## src/rtl/fifo_cell_array.sv

```systemverilog
// Token-ring FIFO storage: N_CELLS data cells with per-cell full bits, one-hot
// put/get tokens, registered read port and per-cell empty flags for the detector.
module fifo_cell_array #(
   parameter int N_CELLS    = 16,
   parameter int DATA_WIDTH = 8
) (
   input  logic                  clk,
   input  logic                  reset,
   input  logic                  req_put,
   input  logic [DATA_WIDTH-1:0] data_put,
   output logic                  full,
   input  logic                  req_get,
   output logic [DATA_WIDTH-1:0] data_get,
   output logic                  valid_get,
   output logic [N_CELLS-1:0]    e_o
);

   logic [N_CELLS-1:0]    r_full_bit;
   logic [N_CELLS-1:0]    r_put_tok;
   logic [N_CELLS-1:0]    r_get_tok;
   logic [DATA_WIDTH-1:0] r_data [N_CELLS];
   logic [DATA_WIDTH-1:0] r_data_get;
   logic                  r_valid_get;

   logic                  w_put_acc;
   logic                  w_get_acc;
   logic [N_CELLS-1:0]    w_set;
   logic [N_CELLS-1:0]    w_clr;
   logic [DATA_WIDTH-1:0] w_rd_data;

   // When both tokens sit on one cell, exactly one of put/get can be accepted,
   // so the set and clear masks never overlap.
   assign full      = |(r_put_tok & r_full_bit);
   assign w_put_acc = req_put & ~full;
   assign w_get_acc = req_get & (|(r_get_tok & r_full_bit));
   assign w_set     = w_put_acc ? r_put_tok : '0;
   assign w_clr     = w_get_acc ? r_get_tok : '0;

   always_comb begin
      w_rd_data = '0;
      for (int i = 0; i < N_CELLS; i++) begin
         if (r_get_tok[i]) begin
            w_rd_data = w_rd_data | r_data[i];
         end
      end
   end

   always_ff @(posedge clk or negedge reset) begin
      if (!reset) begin
         r_full_bit  <= '0;
         r_put_tok   <= N_CELLS'(1);
         r_get_tok   <= N_CELLS'(1);
         r_data_get  <= '0;
         r_valid_get <= 1'b0;
      end else begin
         r_full_bit  <= (r_full_bit | w_set) & ~w_clr;
         r_valid_get <= w_get_acc;
         if (w_put_acc) begin
            r_put_tok <= {r_put_tok[N_CELLS-2:0], r_put_tok[N_CELLS-1]};
         end
         if (w_get_acc) begin
            r_get_tok  <= {r_get_tok[N_CELLS-2:0], r_get_tok[N_CELLS-1]};
            r_data_get <= w_rd_data;
         end
      end
   end

   always_ff @(posedge clk or negedge reset) begin
      if (!reset) begin
         for (int i = 0; i < N_CELLS; i++) begin
            r_data[i] <= '0;
         end
      end else begin
         for (int i = 0; i < N_CELLS; i++) begin
            if (w_set[i]) begin
               r_data[i] <= data_put;
            end
         end
      end
   end

   assign data_get  = r_data_get;
   assign valid_get = r_valid_get;
   assign e_o       = ~r_full_bit;

endmodule

```

## config.mk

```make
export PLATFORM = asap7
export DESIGN_NAME = fifo_cell_array
export DESIGN_NICKNAME = d
export VERILOG_FILES = /design/src/rtl/fifo_cell_array.sv
export SDC_FILE = /design/constraint.sdc
export NUM_CORES = 1
export LEC_CHECK = 0
export ABC_AREA = 1
export BUFFER_PORTS_ARGS = -buffer_cell BUFx2_ASAP7_75t_R
export CAP_MARGIN = 20
export CELL_PAD_IN_SITES_DETAIL_PLACEMENT = 1
export CELL_PAD_IN_SITES_GLOBAL_PLACEMENT = 1
export CORE_UTILIZATION = 23
export CORNER = TC
export CTS_BUF_LIST = BUFx4_ASAP7_75t_R
export DETAILED_ROUTE_END_ITERATION = 8
export PLACE_DENSITY_LB_ADDON = 0.05
export RECOVER_POWER = 50
export SYNTH_ARGS = -nofsm -noshare
export SYNTH_HDL_FRONTEND = slang
export SYNTH_SLANG_ARGS = --single-unit
```

## constraint.sdc

```tcl
# times in ps, capacitances in fF
create_clock -name clk -period 330 [get_ports clk]
set_input_delay 66 -clock clk [delete_from_list [all_inputs] [get_ports clk]]
set_output_delay 66 -clock clk [all_outputs]
set_load 2 [all_outputs]
```

# --- Word level (Yosys, flattened, before mapping) ---
# Cells that the tools add are included.
word_totals:
  elab_cells: 65
  in_bits: 12
  output_inout_bits: 26
  regBits: 185
classes:
  reduce_logical: 2
  mux: 18
  bitwise: 24
op_table:
  columns: ["op", "count"]
  rows:
  - ["two-way mux 8 bit", 16]
  - ["bitwise OR 8 bit", 15]
  - ["AND 16 bit", 3]
  - ["two-way mux 16 bit", 2]
  - ["inverter 16 bit", 2]
  - ["OR reduction 16 bit", 2]
  - ["bitwise OR 16 bit", 1]
  - ["AND 1 bit", 2]
  - ["inverter 1 bit", 1]

# --- Logic depth before layout (Yosys ltp) ---
# Gate-level depths: netlist (run 1).
logic_depth:
  depth_word: 31
  mapped_depth: 10
  ltp_nobuf: 8

# --- Least setup slack after synthesis (run 1) ---
# OpenSTA, ideal clock, no wires.
synth_path:
  path_type: "flip-flop to flip-flop"
  startpoint: "register r_full_bit[2]"
  endpoint: "register r_data[82] in the netlist's numbering"
  setup_ps: 23.5
  setup_slack_ps: 32.1
  path_buffers: 2
  period_less_slack_ps: 297.9
  stages_incl_launch_ff: 10
  t_arrival_ps: 274.4
  t_required_ps: 306.5
  path_cell_list: "DFFASRHQNx1 NOR2x1 NOR2x1 NAND2x1 NOR2x1 NAND3x1 BUFx3 BUFx5 NOR3x1 NOR2x1"
synth_between:
  elab_chain_cells: 5
synth_lines:
  columns: ["item", "line", "text"]
  rows:
  - ["start, declared", "18", "logic [N_CELLS-1:0] r_full_bit;"]
  - ["start signal, assigned", "56", "r_full_bit <= (r_full_bit | w_set) & ~w_clr;"]
  - ["AND 16 bit", "33", "assign full = |(r_put_tok & r_full_bit);"]
  - ["OR reduction 16 bit", "33", null]
  - ["inverter 1 bit", "34", "assign w_put_acc = req_put & ~full;"]
  - ["AND 1 bit", "34", null]
  - ["two-way mux 16 bit", "36", "assign w_set = w_put_acc ? r_put_tok : '0;"]
  - ["end signal, assigned by index", "76", "r_data[i] <= data_put;"]
  - ["end, declared", "21", "logic [DATA_WIDTH-1:0] r_data [N_CELLS];"]
# Every way passes these cells.
# A chain may end at the register's enable or synchronous reset.

# --- Worst setup path in the final report (run 1) ---
layout_path:
  startpoint: "register r_put_tok[4]"
  endpoint: "output full"
layout_between:
  elab_chain_cells: 2
layout_lines:
  columns: ["item", "line", "text"]
  rows:
  - ["start, declared", "19", "logic [N_CELLS-1:0] r_put_tok;"]
  - ["start signal, assigned", "59", "r_put_tok <= {r_put_tok[N_CELLS-2:0], r_put_tok[N_CELLS-1]};"]
  - ["AND 16 bit", "33", null]
  - ["OR reduction 16 bit", "33", null]
  - ["end, declared", "11", "output logic full,"]
# Every way passes these cells.

==> flow_summary.yaml, run 1 <==
hold_path:
  holdCritStartpoint: "data_put[3]"
  worstHoldPathCells: 3
  hp-class: "input pin to register"
  hold_end: "r_data[35]"
synth:
  syn_inst: 1141
  ys_seq_area_share_pct: 43.0
  yosysWarnings: 1
  synth_area_um2: 163
  avgSynthCellArea_um2: 0.143
  ys_types: 24
  synth_seq_cells: 185
worst_setup_path:
  r2r_end: "r_put_tok[7]"
  cp_max_fo: 2
  end_kind: "primary output"
  reg2reg_depth: 14
  worstPathRequired_ps: 264
  worst_path_most_repeated_cell: "NOR2x1"
  r2r-start: "r_put_tok[4]"
  critical_path.slowest_cell: "DFFASRHQNx1"
  critPathLaunchType: "register"
  critPathLaunch: "r_put_tok[4]"
  path_cells: "NOR2x1, NOR2x1, NAND2x1, NOR2x1, NAND2x2, BUFx6f"
  worst-setup-path-type: "register to primary output"
  slowest_delay_ps: 76
  crit_arrival_ps: 280
  r2r_setup_slack_ps: -14
floorplanning:
  core_um2: 703
  die-area_um2: 820
  rows: 98
  pin_count: 38
  die_y_um: 28.6
  start_util_pct: 23.2
  die_w_um: 28.6
pwr:
  swShare_pct: 41.2
  vdd.ir_drop.worst_mv: 1.69
  p_leak_nw: 178
  power.density_nw_per_um2: 4390
  power.switching_mw: 0.364
  p_total_mw: 0.884
  p_seq_share_pct: 44.6
  combPwrFrac_pct: 11.8
  power_frac_clock_pct: 43.6
  internal_power_mw: 0.520
grt:
  grtUsagem3_pct: 15.6
  overflow: 0
  grt_pass1_wl_um: 7310
  grt.m4_usage_pct: 1.54
  grt_usage_pct: 7.79
  grt_max_degree: 48
  grt_pass1_vias: 9947
  grt-busiest-layer: "M2"
  grt_use_m2_pct: 19.4
clocking:
  h-tree-depth: 4
  insertion_delay_ps: 88
  cts_tree: "done"
  clockBufferDepth: 2
  clkSinkCount: 185
  cts_root_buf: "BUFx4"
  path_clk_slew_ps: 32
  numCtsBuffers: 17
outcome:
  status: "finished with violations"
  violations: "negative setup slack"
finish:
  post-route-util_pct: 28.7
  fin_nets: 1466
  areaGrowthSynthToFinish_pct: 23.4
  diodes: 0
  drive_above_1_share_pct: 17.6
  nFillCells: 3679
sta:
  maxSlewHeadroom_pct: 23.7
  grt_setup_unrepaired: "yes"
  slew_viol_final: 0
  fin_worst_skew_ps: 7.52
  final_hold_viol_count: 0
  tightest_slew_ps: 244
  setup_viol: 68
  fin_crit_sh_pct: 105
  final.setup.worst_slack_ps: -16.5
  finalCriticalPeriod_ps: 346
  max_freq_mhz: 2890
routing:
  firstDrtPassIters: 3
  drcViolationCount: 0
  drtIter0Drc: 159
  ant_nets: 0
  detail_route.wl_per_cell_um: 3.22
  via_per_inst: 6.57
  routed_wl_um: 5520
  vias: 11259
place:
  gp_congestion: 0.553
  port_buffers: 37
  place_hpwl_um: 3860
flow_run:
  max_cap_viol_count: 0
## metrics by stage
stage          instance area [µm²]  instances  worst slack (ps)  TNS [ps]  hold WS [ps]
2_1_floorplan                  171       1325              32.1         0          39.3
3_3_place_gp                   184       1634              2.75         0          67.3
3_5_place_dp                   184       1634              9.03         0          65.6
4_1_cts                        188       1672             -38.5     -48.9          9.39
5_1_grt                        201       1713             -44.0     -2899          10.2
6_report                       201       1713             -16.5      -692          22.4
## worst max path at each step
stage          depth (start not counted)  slack [ps]    endpoint
6_report                               6         -16        full
5_1_grt                                6         -44        full
4_1_cts                                6         -39        full
3_5_place_dp                           9           9  r_data[81]
3_3_place_gp                           9           3  r_data[81]
2_1_floorplan                          9          32  r_data[82]
## cell families after synthesis
family,count (synthesis),synth area share (%)
AO/OA/AOI/OAI,201,14.3
AND/OR/NAND/NOR,499,32.9
buffers and inverters,255,9.89
other,1,0.0268
flip-flops,185,43.0
## area by class of cell
| cell class | count | area, µm² | area share (%) |
|---|---|---|---|
| Tie cell | 185 | 8.09 | 4.02 |
| Inverter | 171 | 7.48 | 3.71 |
| Multi-Input combinational cell | 700 | 78.7 | 39.1 |
| Sequential cell | 185 | 70.1 | 34.8 |
| Clock inverter | 15 | 1.44 | 0.717 |
| Timing Repair Buffer | 194 | 26.6 | 13.2 |
| Tap cell | 246 | 7.17 | 3.56 |
| Clock buffer | 17 | 1.74 | 0.861 |
## cell usage in the layout (no fill, tap or decap), types with 5 or more instances in the layout
master and n:
INVx1 171, NOR2x1 297, OAI21x1 17, DFFASRHQNx1 185
NAND2x2 18, AOI22x1 8, OAI22x1 8, BUFx6f 32
INVx2 5, NOR3x1 124, BUFx2 45, BUFx12f 48
AOI21x1 144, AO21x1 19, OR4x1 28, TIEHIx1 185
BUFx4 17, NAND2x1 21, BUFx3 67
## synth_stat cells
library cell | n | area share (%)
NAND2x2 | 1 | 0.089
AO21x1 | 20 | 1.1
BUFx12f | 10 | 1.6
BUFx6f | 1 | 0.089
BUFx4 | 1 | 0.063
AND4x1 | 2 | 0.13
BUFx4f | 8 | 0.57
AOI22x1 | 8 | 0.71
NAND3x1 | 1 | 0.098
BUFx2 | 55 | 2.5
NAND2x1 | 38 | 2.0
OAI22x1 | 8 | 0.71
NOR3x1 | 128 | 13
DFFASRHQNx1 | 185 | 43
OR4x1 | 28 | 1.8
NOR2x2 | 1 | 0.089
OA21x2 | 4 | 0.25
AOI21x1 | 144 | 10
NOR2x1 | 300 | 16
TIEHIx1 | 1 | 0.027
OAI21x1 | 17 | 1.2
INVx1 | 171 | 4.6
BUFx3 | 7 | 0.38
BUFx5 | 2 | 0.14
## state kept, by name (all words and copies together) (netlist names)
signal,flops
valid_get,1
r_get_tok,16
r_put_tok,16
data_get,8
r_full_bit,16
r_data,128
## power groups by stage
| stage | sequential (mW) | clock [mW] | combinational, mW |
|---|---|---|---|
| final | 0.394 | 0.385 | 0.104 |
| after global routing | 0.394 | 0.417 | 0.111 |
| after CTS | 0.394 | 0.401 | 0.105 |
| after detailed placement | 0.409 | 0 | 0.104 |
| after global placement | 0.409 | 0 | 0.105 |
| after floorplan | 0.408 | 0 | 0.0650 |
## worst max-delay path, delay by kind of cell (launching register included)
family | cells | cell delay, ps
buffers and inverters | 1 | 19
and+or+nand+nor | 5 | 96
DFF | 1 | 76
## timing repair
action,4_1_cts,5_1_grt
setup buffers,3,28
setup endpoints to repair,1,161
cloned,0,16
hold buffers,3,0
hold endpoints to repair,29,0
pin swaps,6,141
resized for setup,6,148
## routing by layer
layer / wire length (µm) / share of wire (%) / vias up
M7: 0 / 0 / -
M6: 0 / 0 / 0
M5: 61 / 1.1 / 0
M4: 183 / 3.3 / 42
M3: 2690 / 49 / 295
M2: 2590 / 47 / 6902
M1: - / - / 4020
Note: power is estimated with default switching activity, not from simulation.
==> run 2, diff against run 1 <==
==> constraint.sdc (replaced) <==
# times in ps, capacitances in fF
create_clock -name clk -period 300 [get_ports clk]
set_input_delay 60 -clock clk [delete_from_list [all_inputs] [get_ports clk]]
set_output_delay 60 -clock clk [all_outputs]
set_load 2 [all_outputs]
==> flow_summary.yaml, run 2 (synthesized netlist as in run 1, its figures left out) <==
grt:
  grt_pass1_wl_um: 7710
  grt_use_m2_pct: 21.4
  grt_usage_pct: 8.22
  overflow: 0
  grt.m4_usage_pct: 1.54
  grt_max_degree: 47
  grt_pass1_vias: 10503
  grtUsagem3_pct: 15.8
  grt-busiest-layer: "M2"
floorplanning:
  die_y_um: 28.6
  start_util_pct: 23.2
  core_um2: 703
  rows: 98
  pin_count: 38
  die-area_um2: 820
  die_w_um: 28.6
finish:
  final_common_cell: "NOR2x1"
  layout_common_cells: "286 x NOR2x1, 185 x DFFASRHQNx1, 185 x TIEHIx1"
  fin_nets: 1481
  regMostFlops: "r_data"
  areaGrowthSynthToFinish_pct: 34.0
  largest_reg_flops: 128
  drive_above_1_share_pct: 26.2
  diodes: 0
clocking:
  cts_root_buf: "BUFx4"
  h-tree-depth: 4
  clkSinkCount: 185
  path_clk_slew_ps: 32
  clockBufferDepth: 2
  numCtsBuffers: 17
  cts_tree: "done"
  insertion_delay_ps: 88
routing:
  firstDrtPassIters: 3
  detail_route.wl_per_cell_um: 3.15
  via_per_inst: 6.55
  drcViolationCount: 0
  vias: 11292
  drtIter0Drc: 154
  ant_nets: 0
  routed_wl_um: 5440
outcome:
  status: "finished with violations"
  violations: "negative setup slack"
place:
  place_hpwl_um: 3820
  gp_congestion: 0.548
  port_buffers: 37
sta:
  grt_setup_unrepaired: "yes"
  finalCriticalPeriod_ps: 364
  tns_ps: -3968
  fin_worst_skew_ps: 7.08
  final.setup.worst_slack_ps: -63.6
  fin_crit_sh_pct: 121
  final_hold_viol_count: 0
  slew_viol_final: 0
  max_freq_mhz: 2750
  setup_viol: 167
  tightest_slew_ps: 248
  maxSlewHeadroom_pct: 22.3
  hold_ws_ps: 13.5
worst_setup_path:
  end_kind: "primary output"
  worst_path_most_repeated_cell: "NOR2x1"
  path_cells: "NOR2x1, NOR2x1, NAND2x1, NOR2x1, NAND2x2, BUFx6f, BUFx6f"
  cp_top_family: "simple AND/OR/NAND/NOR gates"
  r2r_end: "r_data[94]"
  path_buf_inv: 2
  slowest_delay_ps: 71
  critical_path.slowest_cell: "DFFASRHQNx1"
  cp_max_fo: 2
  r2r_setup_slack_ps: -35
  crit_cells: 7
  crit_arrival_ps: 304
  worstPathRequired_ps: 240
  critPathLaunchType: "register"
  reg2reg_depth: 10
  r2r-start: "r_full_bit[11]"
  worst-setup-path-type: "register to primary output"
pwr:
  power.switching_mw: 0.395
  combPwrFrac_pct: 14.2
  p_seq_share_pct: 44.5
  vdd.ir_drop.worst_mv: 1.86
  p_leak_nw: 194
  power_frac_clock_pct: 41.3
  power.density_nw_per_um2: 4460
  internal_power_mw: 0.581
  swShare_pct: 40.5
hold_path:
  holdCritStartpoint: "data_put[7]"
  hold_end: "r_data[23]"
  worstHoldPathCells: 3
  hp-class: "input pin to register"
flow_run:
  max_cap_viol_count: 0
## run 2: changes by cell type in the layout (fill, tap and decap cells not counted), moves of 2 or more
cell     before  now
BUFx12f      48   57
BUFx3        67   70
BUFx4        17   21
BUFx6f       32   34
INVx2         5    3
INVx3         2    4
INVx4         3    1
INVx5         3    1
NOR2x1      297  286
NOR2x2        4   15
NOR3x1      124   18
NOR3x2        4  110
## run 2: worst max-delay path by stage
stage	startpoint	endpoint	slack, ps
final	r_full_bit[11]	full	-64
after floorplan	r_full_bit[2]	r_data[82]	2
after CTS	r_full_bit[11]	full	-74
after global routing	r_full_bit[7]	full	-85
after global placement	r_full_bit[7]	r_data[75]	-31
after detailed placement	r_full_bit[7]	r_data[89]	-27
## run 2: worst register-to-register path, delay by kind of cell (launching register included)
family | cells | stage delay, ps
buffers and inverters | 3 | 91
DFF | 1 | 71
and+or+nand+nor | 7 | 153
## run 2: timing repair
action / in CTS / in global routing
gates resized for setup: 232 / 77
setup endpoints to repair: 174 / 180
hold buffers: 3 / 0
pin swaps: 100 / 69
gates cloned: 18 / 0
setup buffers: 17 / 6
endpoints found under the hold margin: 23 / 0
## run 2: power groups by stage
stage          logic [mW]  registers (mW)  clock network [mW]
2_1_floorplan      0.0714           0.449                   0
3_3_place_gp        0.118           0.449                   0
3_5_place_dp        0.118           0.449                   0
4_1_cts             0.134           0.434               0.419
5_1_grt             0.148           0.434               0.440
6_report            0.139           0.434               0.403
## run 2: final cells by class
cell class / count / area (µm²)
inverters: 171 / 7.48
fillers: 3675 / 484
multi-input cells: 700 / 93.3
clock buffers: 20 / 2.04
tie cells: 185 / 8.09
well taps: 246 / 7.17
repair buffers: 209 / 29.8
flip-flops and latches: 185 / 70.1
clock inverters: 9 / 0.656
## run 2: through the flow
stage	std cells	worst slack (ps)	util (%)	power [mW]	instance area, µm²
floorplan	1325	2.07	-	0.520	171
global placement	1658	-31.4	26.5	0.568	187
detailed placement	1658	-27.4	26.5	0.567	187
CTS	1724	-73.6	30.1	0.988	211
global route	1725	-84.7	31.1	1.02	219
finish	1725	-63.6	31.1	0.976	219
## run 2: per-layer routing
metal | wire length, µm | share of wire, %
M7 | 0 | 0
M3 | 2600 | 48
M5 | 60 | 1.1
M6 | 0 | 0
M2 | 2610 | 48
M4 | 165 | 3.0
==> run 3, diff against run 2 <==
--- a/config.mk
+++ b/config.mk
@@ -6,6 +6,7 @@
 export NUM_CORES = 1
 export LEC_CHECK = 0
 export ABC_AREA = 1
+export ABC_CLOCK_PERIOD_IN_PS = 310
 export BUFFER_PORTS_ARGS = -buffer_cell BUFx2_ASAP7_75t_R
 export CAP_MARGIN = 20
 export CELL_PAD_IN_SITES_DETAIL_PLACEMENT = 1
==> constraint.sdc (replaced) <==
# times in ps, capacitances in fF
create_clock -name clk -period 310 [get_ports clk]
set_input_delay 62 -clock clk [delete_from_list [all_inputs] [get_ports clk]]
set_output_delay 62 -clock clk [all_outputs]
set_load 2 [all_outputs]
==> flow_summary.yaml, run 3 (synthesized netlist as in run 1, its figures left out) <==
worst_setup_path:
  worst-setup-path-type: "register to primary output"
  reg2reg_depth: 12
  slowest_delay_ps: 73
  critical_path.slowest_cell: "DFFASRHQNx1"
  r2r_setup_slack_ps: -18
  r2r_end: "r_data[38]"
  cp_max_fo: 2
  end_kind: "primary output"
  critPathLaunch: "r_put_tok[6]"
  path_cells: "NOR2x1, NOR2x1, NAND2x1, NOR2x2, NAND2x2, BUFx6f, BUFx6f"
  critPathLaunchType: "register"
  worstPathRequired_ps: 248
  r2r-start: "r_full_bit[13]"
  crit_arrival_ps: 291
routing:
  detail_route.wl_per_cell_um: 3.16
  vias: 11343
  drtIter0Drc: 135
  drcViolationCount: 0
  ant_nets: 0
  via_per_inst: 6.52
  routed_wl_um: 5490
  firstDrtPassIters: 3
sta:
  final.setup.worst_slack_ps: -43.2
  finalCriticalPeriod_ps: 353
  max_freq_mhz: 2830
  fin_crit_sh_pct: 114
  final_hold_viol_count: 0
  slew_viol_final: 0
  maxSlewHeadroom_pct: 3.58
  setup_viol: 152
  fin_worst_skew_ps: 7.03
  hold_ws_ps: 14.0
  tightest_slew_ps: 309
  grt_setup_unrepaired: "yes"
floorplanning:
  start_util_pct: 23.2
  die-area_um2: 820
  rows: 98
  core_um2: 703
  die_w_um: 28.6
  pin_count: 38
  die_y_um: 28.6
place:
  dpl.cell_count: 1658
  port_buffers: 37
  post-place-ws_ps: -16.9
  gp_congestion: 0.549
  place_hpwl_um: 3940
  place_area_um2: 187
finish:
  drive_above_1_share_pct: 26.7
  fin_nets: 1494
  final_common_cell: "NOR2x1"
  stdcell_count: 1739
  nFillCells: 3659
  layout_common_cells: "283 x NOR2x1, 185 x DFFASRHQNx1, 185 x TIEHIx1"
  largest_reg_flops: 128
  diodes: 0
  areaGrowthSynthToFinish_pct: 35.3
  regMostFlops: "r_data"
  fin_area_um2: 221
grt:
  grt_pass1_vias: 10402
  grt_usage_pct: 8.16
  grt_pass1_wl_um: 7660
  grt_max_degree: 53
  overflow: 0
hold_path:
  worstHoldPathCells: 3
  hp-class: "input pin to register"
  hold_end: "r_data[31]"
  holdCritStartpoint: "data_put[7]"
clocking:
  clockBufferDepth: 2
  cts_root_buf: "BUFx4"
  cts_tree: "done"
  clkSinkCount: 185
  insertion_delay_ps: 87
  h-tree-depth: 4
  numCtsBuffers: 17
  path_clk_slew_ps: 32
outcome:
  violations: "negative setup slack"
  status: "finished with violations"
pwr:
  vdd.ir_drop.worst_mv: 1.81
  power.density_nw_per_um2: 4280
  p_leak_nw: 203
flow_run:
  max_cap_viol_count: 0
[run 3: cell types whose count changed in the layout (fill, tap and decap cells not counted), moves of 3 or more]
| cell | previous run | this run |
|---|---|---|
| NOR2x2 | 15 | 18 |
| NOR2x1 | 286 | 283 |
| BUFx12f | 57 | 68 |
| BUFx6f | 34 | 39 |
| BUFx4 | 21 | 18 |
| NOR3x2 | 110 | 99 |
| NOR3x1 | 18 | 29 |
[run 3: final cells by class]
cell class / count / area (µm²) / share of cell area [%]
clock buffer: 18 / 1.84 / 0.832
clock inverter: 12 / 0.962 / 0.436
inverter: 171 / 7.49 / 3.39
multi-input combinational: 700 / 92.1 / 41.7
sequential: 185 / 70.1 / 31.8
tap: 246 / 7.17 / 3.25
tie: 185 / 8.09 / 3.66
timing repair buffer: 222 / 33.0 / 14.9
[run 3: where the power goes]
part / internal (mW) / switching, mW
sequential: 0.417 / 0.00259
clock: 0.121 / 0.271
combinational: 0.0191 / 0.114
total: 0.558 / 0.387
[run 3: what timing repair did]
item	CTS	global route
cloned	16	3
endpoints found under the hold margin	40	0
pin swaps	124	96
endpoints found under the setup margin	154	187
gates resized for setup	207	129
hold buffers	3	0
setup buffers	26	16
[run 3: critical path: cells and delay by family (launching register included)]
kind / cells / cell delay (ps)
AND/OR/NAND/NOR: 5 / 95
flip-flops: 1 / 73
buffers and inverters: 2 / 34
[run 3: metal layers]
metal  up-vias  routed length, µm  global-route usage (%)
M7           -                  0                       0
M6           0                  0                       0
M5           0                 57                    1.31
M4          38                146                    1.44
M3         274               2670                    15.9
M2        7043               2610                    21.1
M1        3988                  -                       -
[run 3: per-stage QoR]
stage	power [mW]	utilization [%]	setup TNS, ps
global route	0.991	31.4	-4369
floorplan	0.504	-	0
finish	0.945	31.4	-1183
detailed placement	0.550	26.6	-1118
CTS	0.950	29.7	-1971
global placement	0.550	26.6	-1047
[run 3: worst max-delay path by stage]
stage,to,slack (ps),depth (start not counted)
6_report,full,-43,7
5_1_grt,full,-71,7
4_1_cts,full,-60,7
3_5_place_dp,r_data[26],-17,9
3_3_place_gp,r_data[89],-17,9
2_1_floorplan,r_data[82],12,9
